[config.mk]
export PLATFORM = ihp-sg13g2
export DESIGN_NAME = ahb_arbiter
export DESIGN_NICKNAME = d
export VERILOG_FILES = /design/src/rtl/ahb_arbiter.sv
export SDC_FILE = /design/constraint.sdc
export NUM_CORES = 1
export LEC_CHECK = 0
export BUFFER_PORTS_ARGS = -buffer_cell sg13g2_buf_2
export CELL_PAD_IN_SITES_DETAIL_PLACEMENT = 0
export CELL_PAD_IN_SITES_GLOBAL_PLACEMENT = 1
export CORE_ASPECT_RATIO = 1.25
export CORE_MARGIN = 24
export CORE_UTILIZATION = 40
export CTS_BUF_LIST = sg13g2_buf_2
export DETAILED_ROUTE_END_ITERATION = 10
export PLACE_DENSITY_LB_ADDON = 0.1
export REMOVE_ABC_BUFFERS = 1
export SYNTH_ARGS = -nofsm -noshare
export SYNTH_HDL_FRONTEND = slang
export SYNTH_SLANG_ARGS = --single-unit
[constraint.sdc]
create_clock -name Hclk -period 1.88 [get_ports Hclk]
set_clock_uncertainty 0.1 [all_clocks]
set_input_delay 0.188 -clock Hclk [delete_from_list [all_inputs] [get_ports Hclk]]
set_output_delay 0.188 -clock Hclk [all_outputs]
set_load 0.005 [all_outputs]
[src/rtl/ahb_arbiter.sv]
// Round-robin AHB bus arbiter: one-hot grant, address/data-phase owner tracking,
// grant hold for fixed-length bursts and locked sequences, parking on a default master.
module ahb_arbiter #(
    parameter int NUM_MASTERS    = 4,
    parameter int DEFAULT_MASTER = 0
) (
    input  logic                   Hclk,
    input  logic                   Hresetn,
    input  logic [NUM_MASTERS-1:0] Hbusreq,
    input  logic [NUM_MASTERS-1:0] Hlock,
    input  logic [1:0]             Htrans,
    input  logic [2:0]             Hburst,
    input  logic                   Hready,
    input  logic [1:0]             Hresp,
    output logic [NUM_MASTERS-1:0] Hgrant,
    output logic [3:0]             Hmaster,
    output logic [3:0]             Hmaster_d,
    output logic                   Hmastlock,
    output logic [1:0]             dbg_state
);

    typedef enum logic [1:0] {ARB = 2'd0, BURST = 2'd1, LOCK = 2'd2} state_t;

    localparam logic [1:0] TR_IDLE   = 2'b00;
    localparam logic [1:0] TR_NONSEQ = 2'b10;
    localparam logic [1:0] TR_SEQ    = 2'b11;
    localparam logic [1:0] RESP_ERR  = 2'b01;
    localparam logic [3:0] DEF_IDX   = 4'(DEFAULT_MASTER);
    localparam logic [NUM_MASTERS-1:0] DEF_GRANT =
        {{(NUM_MASTERS-1){1'b0}}, 1'b1} << DEFAULT_MASTER;

    state_t                 state;
    state_t                 state_nxt;
    logic [3:0]             beats_left;
    logic [3:0]             beats_nxt;
    logic [3:0]             last_grant;
    logic [3:0]             g_idx;
    logic [3:0]             arb_idx;
    logic                   any_req;
    logic [NUM_MASTERS-1:0] arb_grant;
    logic [15:0]            req_ext;
    logic [15:0]            lock_ext;
    logic                   burst_start;
    logic                   burst_done;
    logic                   abort;
    logic                   do_arb;
    logic [3:0]             burst_len;

    assign req_ext   = 16'(Hbusreq);
    assign lock_ext  = 16'(Hlock);
    assign dbg_state = state;

    // Index of the current grant and round-robin winner starting after last_grant.
    always_comb begin
        logic [3:0] cand;
        g_idx     = DEF_IDX;
        arb_idx   = DEF_IDX;
        any_req   = 1'b0;
        arb_grant = '0;
        cand      = '0;
        for (int i = 0; i < NUM_MASTERS; i++) begin
            if (Hgrant[i]) g_idx = 4'(i);
        end
        for (int i = 1; i <= NUM_MASTERS; i++) begin
            cand = 4'((int'(last_grant) + i) % NUM_MASTERS);
            if (!any_req && req_ext[cand]) begin
                any_req = 1'b1;
                arb_idx = cand;
            end
        end
        for (int i = 0; i < NUM_MASTERS; i++) begin
            arb_grant[i] = (arb_idx == 4'(i));
        end
    end

    // Beat counter: loaded on a burst NONSEQ when idle, counted down by SEQ otherwise.
    always_comb begin
        burst_start = (Htrans == TR_NONSEQ) && (Hburst[2:1] != 2'b00);
        abort       = (Htrans == TR_IDLE) || (Htrans == TR_NONSEQ) || (Hresp == RESP_ERR);
        case (Hburst[2:1])
            2'b01:   burst_len = 4'd3;
            2'b10:   burst_len = 4'd7;
            default: burst_len = 4'd15;
        endcase
        beats_nxt  = beats_left;
        burst_done = 1'b0;
        if (beats_left != 4'd0) begin
            if (abort) begin
                beats_nxt  = 4'd0;
                burst_done = 1'b1;
            end else if (Htrans == TR_SEQ) begin
                beats_nxt  = beats_left - 4'd1;
                burst_done = (beats_left == 4'd1);
            end
        end else if (burst_start) begin
            beats_nxt = burst_len;
        end
    end

    always_comb begin
        state_nxt = state;
        do_arb    = 1'b0;
        case (state)
            ARB: begin
                if (lock_ext[g_idx])  state_nxt = LOCK;
                else if (burst_start) state_nxt = BURST;
                else                  do_arb    = 1'b1;
            end
            BURST: begin
                if (lock_ext[g_idx]) begin
                    state_nxt = LOCK;
                end else if (burst_done) begin
                    state_nxt = ARB;
                    do_arb    = 1'b1;
                end
            end
            LOCK: begin
                if (!lock_ext[Hmaster]) begin
                    if (beats_nxt != 4'd0) begin
                        state_nxt = BURST;
                    end else begin
                        state_nxt = ARB;
                        do_arb    = 1'b1;
                    end
                end
            end
            default: begin
                state_nxt = ARB;
                do_arb    = 1'b1;
            end
        endcase
    end

    // Everything advances only on accepted edges (Hready high).
    always_ff @(posedge Hclk or negedge Hresetn) begin
        if (!Hresetn) begin
            state      <= ARB;
            beats_left <= 4'd0;
            last_grant <= DEF_IDX;
            Hgrant     <= DEF_GRANT;
            Hmaster    <= DEF_IDX;
            Hmaster_d  <= DEF_IDX;
            Hmastlock  <= 1'b0;
        end else if (Hready) begin
            state      <= state_nxt;
            beats_left <= beats_nxt;
            Hmaster    <= g_idx;
            Hmaster_d  <= Hmaster;
            Hmastlock  <= lock_ext[g_idx];
            if (do_arb) begin
                Hgrant <= arb_grant;
                if (any_req) last_grant <= arb_idx;
            end
        end
    end

endmodule
==> results of run 1 <==
[state kept, by name (all words and copies together), names as in the netlist]
signal / flops
Hmastlock: 1
beats_left: 4
dbg_state: 2
Hgrant: 4
last_grant: 2
Hmaster: 2
Hmaster_d: 2
[Yosys cell counts, types with 5 or more instances]
library cell	n
dfrbpq_1	17
a21oi_1	16
o21ai_1	16
nor2_1	13
inv_1	12
nand2b_1	10
mux2_1	9
nand3_1	7
buf_1	6
nand2_1	5
[metal layers]
layer / track usage, % / vias to the layer above / share of wire [%]
Metal1: - / 632 / -
Metal2: 10.7 / 540 / 50
Metal3: 7.56 / 23 / 47
Metal4: 0 / 0 / 2.8
Metal5: 0 / - / 0
[cell families after synthesis]
group / after synthesis / share of synthesized area [%]
simple gates: 66 / 28.8
other cells: 1 / 0.329
compound gates: 41 / 18.4
buf+inv: 19 / 5.59
flops: 17 / 37.7
mux: 10 / 9.12
[cell usage in the layout (no fill, tap or decap)]
cell type	count
o21ai_1	16
and4_2	1
or3_1	4
dfrbpq_1	17
nor2_1	13
nand3b_1	2
nand4_1	2
and4_1	2
and3_1	1
a22oi_1	3
buf_1	7
a21o_1	2
a221oi_1	4
nor4_2	1
nor3_2	1
and2_1	4
nand2b_1	10
nor2b_1	4
nor3_1	4
nor4_1	2
buf_2	32
mux2_1	9
a21oi_1	16
or2_1	3
nand3_1	7
mux4_1	1
tielo	4
nand2_1	5
inv_1	15
[final timing paths]
kind | from | endpoint | slack, ns | cells after the start
max in group asynchronous | Hresetn | Hgrant[2] | 1.29 | 2
min in group Hclk | Hmastlock | Hmastlock | 0.20 | 2
worst max-delay path | Hmaster[1] | Hgrant[2] | 0.29 | 5
worst min register to register | Hmastlock | Hmastlock | 0.20 | 2
worst max register to register | Hmaster[1] | Hgrant[2] | 0.29 | 5
worst min-delay path | Hresetn | dbg_state[0] | 0.1 | 1
[power groups by stage]
stage	combinational (mW)	sequential, mW	clock (mW)
finish	0.544	0.760	0.142
global route	0.605	0.778	0.164
CTS	0.547	0.763	0.148
detailed placement	0.546	0.769	0
global placement	0.530	0.768	0
floorplan	0.352	0.750	0
[area by class of cell]
cell class	instances	area, sq um	share of cell area, %
clock buffer	5	45.4	1.79
tie	4	29.0	1.15
inverter	12	65.3	2.58
timing repair buffer	34	296	11.7
multi-input combinational	117	1240	49.2
sequential	17	833	32.9
clock inverter	3	16.3	0.646
[worst reg2reg max path: cells and delay by family (launching register included)]
family,cells,stage delay (ns)
mux,2,0.50
simple gates,2,0.33
compound gates,1,0.28
flops,1,0.25
==> results.tsv, run 1 <==
metric	value	unit
status	complete, no violations	
first-pass GRT wire length	7.50	mm
crit path max fanout	6	
I/O pins	33	
Tap Count	0	
Hold WS	0.0969	ns
antenna violation net count after detailed routing	0	
main area contributors after synthesis	dfrbpq_1 38%, mux2_1 7.4%, a21oi_1 6.6%, o21ai_1 6.6%, nor2_1 4.3%	
top-area cell type share of the netlist area	37.7	%
root buffer cell	buf_2	
Peak VDD IR	0.00367	V
via/cell ratio	6.22	
post-synth top area cell	dfrbpq_1	
Inst Count DP	184	
clock slew seen by the registers of the worst setup and hold paths	0.06	ns
area growth from synthesis to layout	14.5	%
DR pass1 iterations	4	
RSZ-0062 raised after global routing	no	
Hold Buf Count CTS	0	
Max Slew Vio Count	0	
WP buf/inv	0	
MaxCap Viol Count	0	
Final nets	209	
worst-margin pin slew	0.296	ns
fin worst setup slack	0.293	ns
Syn Area/Cell	14.3	sq um
WL Metal2	2.40	mm
Final GP Congestion	0.510	
Worst EP arrival	1.56	ns
Metal3 WL	2.26	mm
CTS Buffer Depth	2	
CP delay by family, top	multiplexers	
Non-Filler Instances	192	
initial drt markers	64	
post-synthesis cell area	2210	sq um
Power, Total	1.45	mW
post-DR wirelength/cell	25.0	um
FF+latch count, synth	17	
Max stage delay cell, worst path	mux4_1	
internal power	1.00	mW
post-CTS resize count	0	
Seq/Total Area, Yosys	37.7	%
final instance area	2530	sq um
antenna cells	0	
Critical Path Source Type	flop	
TritonCTS clock tree	built	
starting density of the core	42.0	%
core area	5260	sq um
CP Cell Sequence	mux4_1 > nor3_2 > nand4_1 > o21ai_1 > mux2_1	
power share of the combinational group	37.6	%
synth unique cells	29	
max-fanout violation count	0	
setup TNS	0	ns
DP Area	2470	sq um
total CTS buffers	5	
clock share of power	9.8	%
Worst Setup End Kind	flop	
synthesized instance count	154	
Metal4 wire len	135	um
# rows	21	
DRC Markers	0	
PD cells	572	nW/um^2
Crit path largest cell delay	0.28	ns
Final Hold Fails	0	
net switching power	0.444	mW
via count	1195	
worst skew pair latency	0.19	ns
critical path class	flop to flop	
postcts setup bufs	0	
GRT Total Usage	4.50	%
Final Cycle Share	84.4	%
final WL	4.80	mm
Remaining Overflow, GRT	0	
sequential share of power	52.6	%
Req. time, crit path	1.85	ns
share of cells above drive strength 1	18.2	%
initial antenna violation count	0	
Primary FF master, synth	dfrbpq_1	
number of port buffers	27	
switching share of power	30.7	%
Die W	114	um
worst hold path class	primary input to asynchronous set/reset pin	
TritonCTS sink count	17	
H-tree depth	2	
Slew headroom	88.2	%
die footprint	15000	sq um
synth warn	1	
number of global-route vias before repair	1196	
final worst path period need	1.59	ns
fill cell count	339	
Max Fclk	630	MHz
Place WS	0.300	ns
final core occ	48.1	%
largest net degree at the start of global routing	9	
Leak Pwr	177	nW
die height	131	um
Setup violations, final	0	
HPWL after DPL	3.91	mm
(Power assumes the default switching activity.)
==> inputs of run 2 (changes only) <==
--- a/config.mk
+++ b/config.mk
@@ -5,6 +5,7 @@
 export SDC_FILE = /design/constraint.sdc
 export NUM_CORES = 1
 export LEC_CHECK = 0
+export ABC_AREA = 1
 export BUFFER_PORTS_ARGS = -buffer_cell sg13g2_buf_2
 export CELL_PAD_IN_SITES_DETAIL_PLACEMENT = 0
 export CELL_PAD_IN_SITES_GLOBAL_PLACEMENT = 1
==> constraint.sdc (replaced) <==
create_clock -name Hclk -period 1.6 [get_ports Hclk]
set_clock_uncertainty 0.1 [all_clocks]
set_input_delay 0.16 -clock Hclk [delete_from_list [all_inputs] [get_ports Hclk]]
set_output_delay 0.16 -clock Hclk [all_outputs]
set_load 0.005 [all_outputs]
==> run 2 against run 1 <==
Compared with the run above:
- synthesized cell count is 21% higher
- critical endpoint is now last_grant[1]
- largest power group unchanged
- total power is 32% higher
- critical path type unchanged
- critical path depth is 5 higher
- final cell count is 17% higher
- core utilization is 0.29 points higher
- routed wire length is 7.9% lower
- sequential share of layout area is 0.90 points lower
- count of clock-buffer cells in the layout stayed put
- die area is 2.6% higher
- clock power is 17% higher
- largest cell class unchanged
==> results.tsv, run 2 <==
metric	value	unit	change
hold path start	Hready		
CP delay by family, top	simple AND/OR/NAND/NOR gates		
final worst path period need	1.39	ns	-0.193 ns
Setup violations, final	0		unchanged
DRC Markers	0		unchanged
clock slew seen by the registers of the worst setup and hold paths	0.06	ns	about the same
Max stage delay cell, worst path	dfrbpq_1		
internal power	1.22	mW	+22%
Max Fclk	717	MHz	+14%
Peak VDD IR	0.0163	V	+340%
starting density of the core	42.9	%	+0.86 points
post-synthesis cell area	2300	sq um	+4.3%
synth cell count leaders	43 x nand2_1, 24 x inv_1, 20 x o21ai_1		
Syn Area/Cell	12.4	sq um	-14%
max-fanout violation count	0		unchanged
Final Hold Fails	0		unchanged
post-synth top area cell	dfrbpq_1		
worst-margin pin slew	0.255	ns	-0.0410 ns
synth unique cells	26		-10%
CP dominant cell by count	nand2_1		
Slew headroom	89.8	%	+1.6 points
I/O pins	33		unchanged
Worst EP arrival	1.36	ns	-0.20 ns
Final GP Congestion	0.485		-4.9%
worst skew pair latency	0.19	ns	about the same
worst hold path class	primary input to flop		
final core occ	48.4	%	+0.29 points
via count	1183		-1.0%
area growth from synthesis to layout	12.9	%	
DP Area	2520	sq um	+2.0%
# rows	21		unchanged
HPWL after DPL	3.68	mm	-5.8%
main area contributors after synthesis	dfrbpq_1 36%, nand2_1 14%, o21ai_1 7.9%, inv_1 5.7%, nor2_1 5.4%		
WP buf/inv	2		+2
power share of the combinational group	45.1	%	+7.5 points
antenna cells	0		unchanged
via/cell ratio	5.26		-16%
RSZ-0062 raised after global routing	no		
number of global-route vias before repair	1190		-0.50%
top-area cell type share of the netlist area	36.2	%	-1.5 points
largest registers	Hgrant (4), beats_left (4)		
minimum setup slack among reg-to-reg paths	0.21	ns	-0.09 ns
die footprint	15400	sq um	+2.6%
Seq/Total Area, Yosys	36.2	%	-1.5 points
Final nets	242		+16%
Crit path largest cell delay	0.25	ns	-0.03 ns
MaxCap Viol Count	0		unchanged
synth warn	1		unchanged
PD cells	731	nW/um^2	+28%
DR pass1 iterations	4		unchanged
Tap Count	0		unchanged
largest net degree at the start of global routing	9		unchanged
post-DR wirelength/cell	19.6	um	-21%
clock share of power	8.7	%	-1.1 points
die height	133	um	+1.3%
TritonCTS clock tree	built		
Leak Pwr	179	nW	+0.78%
FF+latch count, synth	17		unchanged
crit path max fanout	8		+2
Cells on Worst Hold Path	2		
FF-to-FF path depth	10		+5
status	complete, no violations		
Power, Total	1.90	mW	+32%
critical path class	flop to flop		
Worst Hold End	Hmastlock		
final instance area	2600	sq um	+2.8%
setup TNS	0	ns	unchanged
switching share of power	35.6	%	+4.9 points
final WL	4.42	mm	-7.9%
commonest cells after routing, fill and taps aside	43 x nand2_1, 32 x buf_2, 27 x inv_1, 20 x o21ai_1		
TritonCTS sink count	17		unchanged
Max Slew Vio Count	0		unchanged
antenna violation net count after detailed routing	0		unchanged
Crit Reg-Reg Endpoint	last_grant[1]		
Hold Buf Count CTS	0		unchanged
sequential share of power	46.2	%	-6.4 points
fill cell count	356		+5.0%
share of cells above drive strength 1	24.9	%	+6.7 points
Remaining Overflow, GRT	0		unchanged
most common cell after layout, fill and taps aside	nand2_1		
count leader, synth	nand2_1		
H-tree depth	2		unchanged
Final Cycle Share	87.2	%	+2.7 points
stages on the worst setup path	10		+5
CP Cell Sequence	buf_4 > nor2_1 > a21oi_1 > nor2_2 > nor3_2 > nand2_1 > nand3_1 > buf_1 > nand4_1 > nand2_1		
CTS Buffer Depth	2		unchanged
GRT Total Usage	3.98	%	-0.52 points
net switching power	0.677	mW	+53%
number of port buffers	27		unchanged
initial drt markers	41		-36%
synthesized instance count	186		+21%
initial antenna violation count	0		unchanged
core area	5370	sq um	+2.2%
RR Startpoint	last_grant[0]		
Primary FF master, synth	dfrbpq_1		
Critical Path Source Type	flop		
first-pass GRT wire length	6.95	mm	-7.4%
Req. time, crit path	1.57	ns	-0.28 ns
total CTS buffers	5		unchanged
root buffer cell	buf_2		
Die W	116	um	+1.2%
Worst Setup End Kind	flop		
[run 2: changes by cell type in the layout (fill, tap and decap cells not counted), sizes merged, moves of 4 or more]
cell / previous run / this run
a221oi: 4 / 0
and2: 4 / 0
inv: 15 / 29
mux2: 9 / 2
nand2: 5 / 52
nand2b: 10 / 4
nor2: 13 / 22
o21ai: 16 / 20
or3: 4 / 0
[run 2: how the worst max path moves through the flow]
stage	start	endpoint	slack, ns
floorplan	last_grant[0]	Hgrant[1]	0.41
global placement	Htrans[1]	Hgrant[0]	0.22
detailed placement	Htrans[1]	Hgrant[3]	0.20
CTS	last_grant[0]	Hgrant[1]	0.18
global route	last_grant[0]	Hgrant[1]	0.04
finish	last_grant[0]	last_grant[1]	0.21
[run 2: layout make-up]
class	count	area [sq um]	area share, %
clock buffer	5	45.4	1.74
clock inverter	3	16.3	0.628
inverter	26	149	5.72
multi-input combinational	135	1220	46.8
sequential	17	833	32.0
tie	4	29.0	1.12
timing repair buffer	35	310	11.9
[run 2: logic make-up after synthesis]
group	synth area share, %
flops	36.2
simple gates	34.8
xor+xnor	1.26
other cells	0.315
compound gates	15.2
mux	1.58
buf+inv	10.6
[run 2: power by group through the flow]
stage | clock (mW) | sequential [mW] | combinational (mW)
after floorplan | 0 | 0.879 | 0.571
after global placement | 0 | 0.889 | 0.806
after detailed placement | 0 | 0.891 | 0.820
after CTS | 0.171 | 0.883 | 0.827
after global routing | 0.191 | 0.896 | 0.974
final | 0.166 | 0.878 | 0.858
[run 2: metrics by stage]
step	setup slack [ns]	hold slack, ns	cells
global placement	0.224	0.179	214
CTS	0.179	0.0519	222
detailed placement	0.199	0.185	214
finish	0.205	0.0580	225
floorplan	0.408	0.134	182
global route	0.0370	0.0468	225
[run 2: per-layer routing]
layer   part of all wire [%]  GRT usage (%)  wire, um
Metal4                   1.0              0        45
Metal5                     0              0         0
Metal2                    60           10.7      2660
Metal3                    39           5.86      1710
[run 2: what timing repair did]
action	CTS	global route
setup endpoints to repair	0	1
gates resized for setup	0	0
setup buffers	0	3
